==> config.mk <==
export PLATFORM = ihp-sg13g2
export DESIGN_NAME = ram_arbiter
export DESIGN_NICKNAME = d
export VERILOG_FILES = /design/src/rtl/cpu_types_pkg.sv /design/src/rtl/rr_picker.sv /design/src/rtl/ram_arbiter.sv
export SDC_FILE = /design/constraint.sdc
export NUM_CORES = 1
export LEC_CHECK = 0
export ABC_AREA = 1
export BUFFER_PORTS_ARGS = -buffer_cell sg13g2_buf_2
export CAP_MARGIN = 5
export CORE_ASPECT_RATIO = 1.5
export CORE_MARGIN = 20
export CORE_UTILIZATION = 34
export CTS_BUF_LIST = sg13g2_buf_16
export DETAILED_ROUTE_END_ITERATION = 6
export PLACE_DENSITY = 0.84
export SLEW_MARGIN = 20
export SYNTH_ARGS = -nofsm -noshare
export SYNTH_HDL_FRONTEND = slang
export SYNTH_SLANG_ARGS = --single-unit
==> constraint.sdc <==
create_clock -name CLK -period 1 [get_ports CLK]
set_input_delay 0.05 -clock CLK [delete_from_list [all_inputs] [get_ports CLK]]
set_output_delay 0.05 -clock CLK [all_outputs]
set_load 0.01 [all_outputs]
==> src/rtl/cpu_types_pkg.sv <==
// Shared CPU/RAM types plus the arbiter's FSM state and grant-class encodings.
package cpu_types_pkg;

    typedef logic [31:0] word_t;

    typedef enum logic [1:0] {
        FREE   = 2'd0,
        BUSY   = 2'd1,
        ACCESS = 2'd2,
        ERROR  = 2'd3
    } ramstate_t;

    typedef enum logic {
        IDLE  = 1'b0,
        GRANT = 1'b1
    } arb_state_t;

    typedef enum logic {
        ARB_DATA  = 1'b0,
        ARB_INSTR = 1'b1
    } arb_cls_t;

    // A single core still needs a one-bit pointer.
    function automatic int ptr_width(input int n);
        return (n > 1) ? $clog2(n) : 1;
    endfunction

endpackage

==> src/rtl/rr_picker.sv <==
// Combinational find-first-set starting at ptr, wrapping past N-1 back to 0.
module rr_picker #(
    parameter int N  = 2,
    parameter int PW = 1
) (
    input  logic [N-1:0]  req,
    input  logic [PW-1:0] ptr,
    output logic          valid,
    output logic [PW-1:0] idx
);

    // Walk offsets from farthest to nearest so the nearest pending requester wins.
    always_comb begin
        int cand;
        valid = 1'b0;
        idx   = '0;
        cand  = 0;
        for (int off = N - 1; off >= 0; off--) begin
            cand  = (int'(ptr) + off >= N) ? (int'(ptr) + off - N) : (int'(ptr) + off);
            valid = valid | req[cand];
            idx   = req[cand] ? PW'(cand) : idx;
        end
    end

endmodule

==> src/rtl/ram_arbiter.sv <==
// Registered-grant arbiter sharing one RAM port between the I- and D-caches
// of CPUS cores: data beats instruction, round-robin within each class.
module ram_arbiter
    import cpu_types_pkg::*;
#(
    parameter int CPUS = 2
) (
    input  logic                CLK,
    input  logic                nRST,
    input  logic [CPUS-1:0]     dREN,
    input  logic [CPUS-1:0]     dWEN,
    input  word_t [CPUS-1:0]    daddr,
    input  word_t [CPUS-1:0]    dstore,
    input  logic [CPUS-1:0]     iREN,
    input  word_t [CPUS-1:0]    iaddr,
    output logic [CPUS-1:0]     dwait,
    output logic [CPUS-1:0]     iwait,
    output word_t [CPUS-1:0]    dload,
    output word_t [CPUS-1:0]    iload,
    output logic                ramREN,
    output logic                ramWEN,
    output word_t               ramaddr,
    output word_t               ramstore,
    input  word_t               ramload,
    input  ramstate_t           ramstate
);

    localparam int PW = ptr_width(CPUS);

    arb_state_t        state_q, state_d;
    arb_cls_t          gcls_q, gcls_d;
    logic [PW-1:0]     gidx_q, gidx_d;
    logic [PW-1:0]     dptr_q, dptr_d;
    logic [PW-1:0]     iptr_q, iptr_d;

    logic [CPUS-1:0]   dpend_s;
    logic              dvalid_s, ivalid_s;
    logic [PW-1:0]     didx_s, iidx_s;
    logic [PW-1:0]     gnext_s;

    assign dpend_s = dREN | dWEN;
    assign gnext_s = (gidx_q == PW'(CPUS - 1)) ? '0 : gidx_q + PW'(1);
    assign dload   = {CPUS{ramload}};
    assign iload   = {CPUS{ramload}};

    rr_picker #(.N(CPUS), .PW(PW)) u_dpick (
        .req   (dpend_s),
        .ptr   (dptr_q),
        .valid (dvalid_s),
        .idx   (didx_s)
    );

    rr_picker #(.N(CPUS), .PW(PW)) u_ipick (
        .req   (iREN),
        .ptr   (iptr_q),
        .valid (ivalid_s),
        .idx   (iidx_s)
    );

    // Next-state, pointer update and live RAM-port muxing for the current grant.
    always_comb begin
        state_d  = state_q;
        gcls_d   = gcls_q;
        gidx_d   = gidx_q;
        dptr_d   = dptr_q;
        iptr_d   = iptr_q;
        dwait    = '1;
        iwait    = '1;
        ramREN   = 1'b0;
        ramWEN   = 1'b0;
        ramaddr  = '0;
        ramstore = '0;
        case (state_q)
            IDLE: begin
                if (dvalid_s) begin
                    gcls_d  = ARB_DATA;
                    gidx_d  = didx_s;
                    state_d = GRANT;
                end else if (ivalid_s) begin
                    gcls_d  = ARB_INSTR;
                    gidx_d  = iidx_s;
                    state_d = GRANT;
                end else begin
                    state_d = IDLE;
                end
            end
            GRANT: begin
                if (gcls_q == ARB_DATA) begin
                    // A withdrawn request abandons the grant with no acknowledge.
                    if (dpend_s[gidx_q]) begin
                        ramaddr  = daddr[gidx_q];
                        ramstore = dstore[gidx_q];
                        ramWEN   = dWEN[gidx_q];
                        ramREN   = dREN[gidx_q] & ~dWEN[gidx_q];
                        if (ramstate == ACCESS) begin
                            dwait[gidx_q] = 1'b0;
                            dptr_d        = gnext_s;
                            state_d       = IDLE;
                        end else begin
                            state_d = GRANT;
                        end
                    end else begin
                        state_d = IDLE;
                    end
                end else begin
                    if (iREN[gidx_q]) begin
                        ramaddr = iaddr[gidx_q];
                        ramREN  = 1'b1;
                        if (ramstate == ACCESS) begin
                            iwait[gidx_q] = 1'b0;
                            iptr_d        = gnext_s;
                            state_d       = IDLE;
                        end else begin
                            state_d = GRANT;
                        end
                    end else begin
                        state_d = IDLE;
                    end
                end
            end
            default: begin
                state_d = IDLE;
            end
        endcase
    end

    // State, grant and pointer registers with synchronous active-low reset.
    always_ff @(posedge CLK) begin
        if (!nRST) begin
            state_q <= IDLE;
            gcls_q  <= ARB_DATA;
            gidx_q  <= '0;
            dptr_q  <= '0;
            iptr_q  <= '0;
        end else begin
            state_q <= state_d;
            gcls_q  <= gcls_d;
            gidx_q  <= gidx_d;
            dptr_q  <= dptr_d;
            iptr_q  <= iptr_d;
        end
    end

endmodule

==> impl_metrics.yaml, run 1 <==
critical_path:
  worstSetupStartpoint: "gidx_q"
  worst-setup-path-type: "reg2out"
  r2r-end: "state_q"
  reg2reg_from: "gidx_q"
  crit_path_start_kind: "register"
  path_max_fanout: 5
  r2r_setup_slack_ns: -0.02
  worst-endpoint-arrival_ns: 1.11
  endpoint_kind: "output port"
  reg2regPathDepth: 11
  cp.required_ns: 0.95
timing:
  slew_violations: 0
  layout_setup_ws_ns: -0.159
  relSlewSlack_pct: 94.5
  period_minus_slack_ns: 1.16
  fanout_violations: 0
  worst-slew-pin-transition_ns: 0.138
  holdWs_ns: 0.100
  rsz0062_at_grt: "true"
  finClkSkew_ns: 0.00158
  final.period_utilization_pct: 116
  tns_ns: -6.00
  report.final.hold_viol_count: 0
  finalSetupViolCount: 66
  fmax_mhz: 863
final_layout:
  nFillCells: 785
  layout_commonest_cell: "buf_2"
  final_area_um2: 7550
  drive_above_1_share_pct: 51.0
  register_area_um2: 247
  multi_input_area_um2: 3100
  final_cell_mix: "288 x buf_2, 80 x nand2_1, 74 x a21oi_1, 65 x nor2b_1, 37 x o21ai_1"
  area_growth_pct: 65.1
  fin_nets: 960
  final_core_util_pct: 59.0
  antenna_cells: 0
  fin_cells: 725
drt:
  ant_nets: 0
  metal2_length_um: 11100
  vias: 3742
  routed_wl_um: 19700
  wl_metal3_um: 7660
  routed-wl-metal4_um: 952
  drc: 0
  wl_per_cell_um: 27.2
  viasPerCell: 5.16
  first_pass_iters: 4
  drt_iter0_drc: 245
synthesis:
  yosysUniqueCellTypes: 18
  synthCells: 514
  ys_seq_elements: 5
  yosys_warnings: 1
  avgSynthCellArea_um2: 8.90
  yosysSeqAreaShare_pct: 5.36
  netlist_area_um2: 4570
worst_hold_path:
  holdPathStages: 0
  worstHoldEndpoint: "dload[19]"
  hold_class: "in2out"
  worstHoldStart: "ramload[19]"
clock_tree:
  cts_sinks: 5
  cts_inserted_buffers: 3
  htree_levels: 1
  clock-root-buffer: "buf_16"
  holdBufCountCts: 0
  path_clk_slew_ns: 0.02
  worstSkewPairLatency_ns: 0.12
  cts.path.max_buffers: 2
  cts_tree: "built"
floorplan:
  rows: 36
  die_x_um: 135
  dieArea_um2: 24500
  die_y_um: 182
  nWellTaps: 0
  start_util_pct: 35.7
  io_pins: 432
  core-area_um2: 12800
pwr:
  peakVddDrop_mv: 9.46
  p_per_area_nw_per_um2: 349
  leakagePower_nw: 395
  power_mw: 2.63
global_route:
  grt_pass1_wl_um: 26700
  antenna_found_initial: 0
  grt_max_degree: 9
  overflow: 0
  track_usage_pct: 9.99
  grt_pass1_vias: 3584
job:
  max_cap_viol_count: 0
placement:
  dp.cells: 701
  port_buffers: 271
  placed_area_um2: 6460
  pre_cts_slack_ns: -0.170
  post-dp-hpwl_um: 16700
  gp_congestion: 0.553
status:
  outcome: "complete, but fails checks"
  failed_checks: "setup timing"
-- critical path, stage by stage, from the launching register on --
cell and delay [ns]:
dfrbpq_2 0.20, buf_8 0.09, inv_4 0.03, nand2_2 0.05, a21oi_2 0.13, buf_8 0.13, buf_2 0.08, buf_1 0.06
nand2b_1 0.06, o21ai_1 0.05, buf_2 0.11
-- power by group --
part / switching (mW) / internal, mW
sequential: 0.0105 / 0.292
combinational: 0.772 / 1.02
clock: 0.103 / 0.438
total: 0.886 / 1.75
-- registers in the layout, summed over array words and instances, names as in the netlist --
register	count
iptr_q	1
gcls_q	1
dptr_q	1
gidx_q	1
state_q	1
-- how the worst max path moves through the flow --
stage             endpoint  depth (start not counted)
2_1_floorplan  ramaddr[10]                          7
3_3_place_gp   ramaddr[11]                          8
3_5_place_dp   ramaddr[19]                          9
4_1_cts        ramaddr[16]                          9
5_1_grt        ramaddr[21]                          8
6_report       ramaddr[25]                         10
-- cell type report --
| cell class | instances | share of cell area [%] |
|---|---|---|
| Multi-Input combinational cell | 340 | 41.0 |
| Sequential cell | 5 | 3.27 |
| Clock inverter | 1 | 0.0721 |
| Clock buffer | 3 | 1.80 |
| Timing Repair Buffer | 363 | 52.7 |
| Inverter | 8 | 0.649 |
| Tie cell | 5 | 0.481 |
-- cell usage after synthesis --
cell / number / share of area (%)
buf_1: 139 / 22
inv_1: 7 / 0.83
dfrbpq_1: 5 / 5.4
tiehi: 1 / 0.16
nand3_1: 4 / 0.79
nand2_1: 81 / 13
a21oi_1: 100 / 20
nand2_2: 2 / 0.48
buf_4: 4 / 1.3
buf_2: 9 / 1.8
nor2b_1: 66 / 13
a21oi_2: 1 / 0.32
o21ai_1: 37 / 7.3
nand2b_1: 37 / 7.3
mux2_1: 1 / 0.40
buf_8: 8 / 4.1
inv_4: 1 / 0.24
nor2_1: 11 / 1.7
-- per-layer routing --
metal	track usage [%]	vias up	part of all wire, %
Metal5	0	-	0
Metal3	13.6	171	39
Metal1	-	1953	-
Metal2	26.7	1618	56
Metal4	1.30	0	4.8
-- repair_timing --
item,4_1_cts,5_1_grt
pin swaps,7,7
setup buffers,16,7
resized for setup,55,58
endpoints found under the setup margin,66,67
-- cells by family (layout without fill, tap and decap cells) --
logic type | Yosys count | after routing | share of synthesized area, %
AOI/OAI and AO/OA | 138 | 138 | 27.5
buffers and inverters | 168 | 375 | 30.3
DFF | 5 | 5 | 5.36
muxes | 1 | 1 | 0.397
other | 1 | 5 | 0.159
and+or+nand+nor | 201 | 201 | 36.3
Note: power is estimated with default switching activity, not from simulation.
==> run 2: changes to the inputs <==
--- a/config.mk
+++ b/config.mk
@@ -6,14 +6,12 @@
 export NUM_CORES = 1
 export LEC_CHECK = 0
 export ABC_AREA = 1
-export BUFFER_PORTS_ARGS = -buffer_cell sg13g2_buf_2
 export CAP_MARGIN = 5
-export CORE_ASPECT_RATIO = 1.5
-export CORE_MARGIN = 20
-export CORE_UTILIZATION = 34
+export CORE_AREA = 20 20 129 132
 export CTS_BUF_LIST = sg13g2_buf_16
 export DETAILED_ROUTE_END_ITERATION = 6
-export PLACE_DENSITY = 0.84
+export DIE_AREA = 0 0 149 152
+export DONT_BUFFER_PORTS = 1
 export SLEW_MARGIN = 20
 export SYNTH_ARGS = -nofsm -noshare
 export SYNTH_HDL_FRONTEND = slang
==> impl_metrics.yaml, run 2 (synthesis results as in run 1) <==
status:
  outcome: "complete, but fails checks"
  failed_checks: "setup timing"
drt:
  first_pass_iters: 4
  vias: 2893
  drt_iter0_drc: 163
  viasPerCell: 6.29
  drc: 0
  wl_per_cell_um: 37.0
  routed_wl_um: 17000
  ant_nets: 0
critical_path:
  r2r_setup_slack_ns: 0.03
  worst-setup-path-type: "reg2out"
  path_max_fanout: 8
  endpoint_kind: "output port"
  cp.required_ns: 0.95
  worst-endpoint-arrival_ns: 1.02
  crit_path_start_kind: "register"
clock_tree:
  path_clk_slew_ns: 0.02
  cts_tree: "built"
  holdBufCountCts: 0
  cts_inserted_buffers: 3
  worstSkewPairLatency_ns: 0.12
  cts_sinks: 5
  htree_levels: 1
  clock-root-buffer: "buf_16"
  cts.path.max_buffers: 2
timing:
  rsz0062_at_grt: "true"
  relSlewSlack_pct: 91.9
  report.final.hold_viol_count: 0
  slew_violations: 0
  worst-slew-pin-transition_ns: 0.203
  final.period_utilization_pct: 107
  finalSetupViolCount: 48
  finClkSkew_ns: 0.000252
  holdWs_ns: 0.0212
  period_minus_slack_ns: 1.07
  layout_setup_ws_ns: -0.0750
  fanout_violations: 0
  fmax_mhz: 930
  tns_ns: -1.24
placement:
  placed_area_um2: 4180
  pre_cts_slack_ns: -0.134
  port_buffers: 0
  gp_congestion: 0.612
  post-dp-hpwl_um: 14500
  dp.cells: 435
final_layout:
  layout_commonest_cell: "nand2_1"
  register_area_um2: 247
  final_area_um2: 5400
  final_cell_mix: "77 x nand2_1, 67 x a21oi_1, 59 x nor2b_1, 40 x buf_1, 37 x o21ai_1"
  multi_input_area_um2: 3170
  fin_cells: 460
  fin_nets: 695
  area_growth_pct: 18.1
  drive_above_1_share_pct: 24.6
  final_core_util_pct: 47.0
  nFillCells: 727
  antenna_cells: 0
global_route:
  grt_pass1_wl_um: 22600
  track_usage_pct: 9.16
  grt_pass1_vias: 2668
  grt_max_degree: 9
  antenna_found_initial: 0
  overflow: 0
pwr:
  seq_power_share_pct: 13.0
  p_per_area_nw_per_um2: 433
  swShare_pct: 34.4
  peakVddDrop_mv: 7.27
  netSwitchingPower_uw: 805
  leakagePower_nw: 427
  p_int_mw: 1.53
  comb_power_share_pct: 64.0
  power_mw: 2.34
  power.clock.fraction_pct: 23.0
floorplan:
  start_util_pct: 39.8
  nWellTaps: 0
  core-area_um2: 11500
  io_pins: 432
  dieArea_um2: 22600
  die_y_um: 152
  rows: 28
  die_x_um: 149
worst_hold_path:
  hold_class: "in2reg"
job:
  max_cap_viol_count: 0
## run 2: cell types whose count changed in the layout (fill, tap and decap cells not counted), moves of 3 or more
cell     delta
buf_1       +8
a21oi_1     -7
buf_2     -278
nand2_2     +3
nor2b_1     -6
buf_16      +5
nor2b_2     +6
a21oi_2     +7
nand2_1     -3
## run 2: cell type report
cell class | count | area share, %
Multi-Input combinational cell | 340 | 58.7
Timing Repair Buffer | 98 | 32.4
Sequential cell | 5 | 4.57
Clock buffer | 3 | 2.52
Inverter | 8 | 1.04
Tie cell | 5 | 0.672
Clock inverter | 1 | 0.101
## run 2: timing repair
action | CTS | global route
setup buffers | 17 | 13
gates cloned | 0 | 0
gates resized for setup | 76 | 45
endpoints found under the setup margin | 64 | 69
pin swaps | 18 | 23
## run 2: worst paths after layout
kind | from | end | cells after the start
max | gidx_q | ramaddr[16] | 7
min | nRST | gidx_q | 2
max reg2reg | gidx_q | state_q | 9
min reg2reg | dptr_q | dptr_q | 2
## run 2: worst max-delay path, cell delays in order (launching register included)
cell and delay [ns]:
dfrbpq_2 0.21, buf_8 0.09, buf_16 0.07, buf_1 0.15, nor2b_1 0.08, a21oi_1 0.10
nand2b_1 0.10, o21ai_1 0.10
## run 2: metal layers
| layer | wire [um] | up-vias | part of all wire, % | GRT usage, % |
|---|---|---|---|---|
| Metal1 | - | 1422 | - | - |
| Metal2 | 8850 | 1377 | 52 | 23.4 |
| Metal5 | 0 | - | 0 | 0 |
| Metal3 | 7570 | 94 | 45 | 14.0 |
| Metal4 | 580 | 0 | 3.4 | 0.219 |
## run 2: power groups by stage
| stage | logic (mW) | registers, mW | clock network [mW] |
|---|---|---|---|
| 2_1_floorplan | 0.888 | 0.298 | 0 |
| 3_3_place_gp | 0.996 | 0.301 | 0 |
| 3_5_place_dp | 1.03 | 0.302 | 0 |
| 4_1_cts | 1.30 | 0.303 | 0.540 |
| 5_1_grt | 1.60 | 0.304 | 0.553 |
| 6_report | 1.50 | 0.303 | 0.539 |
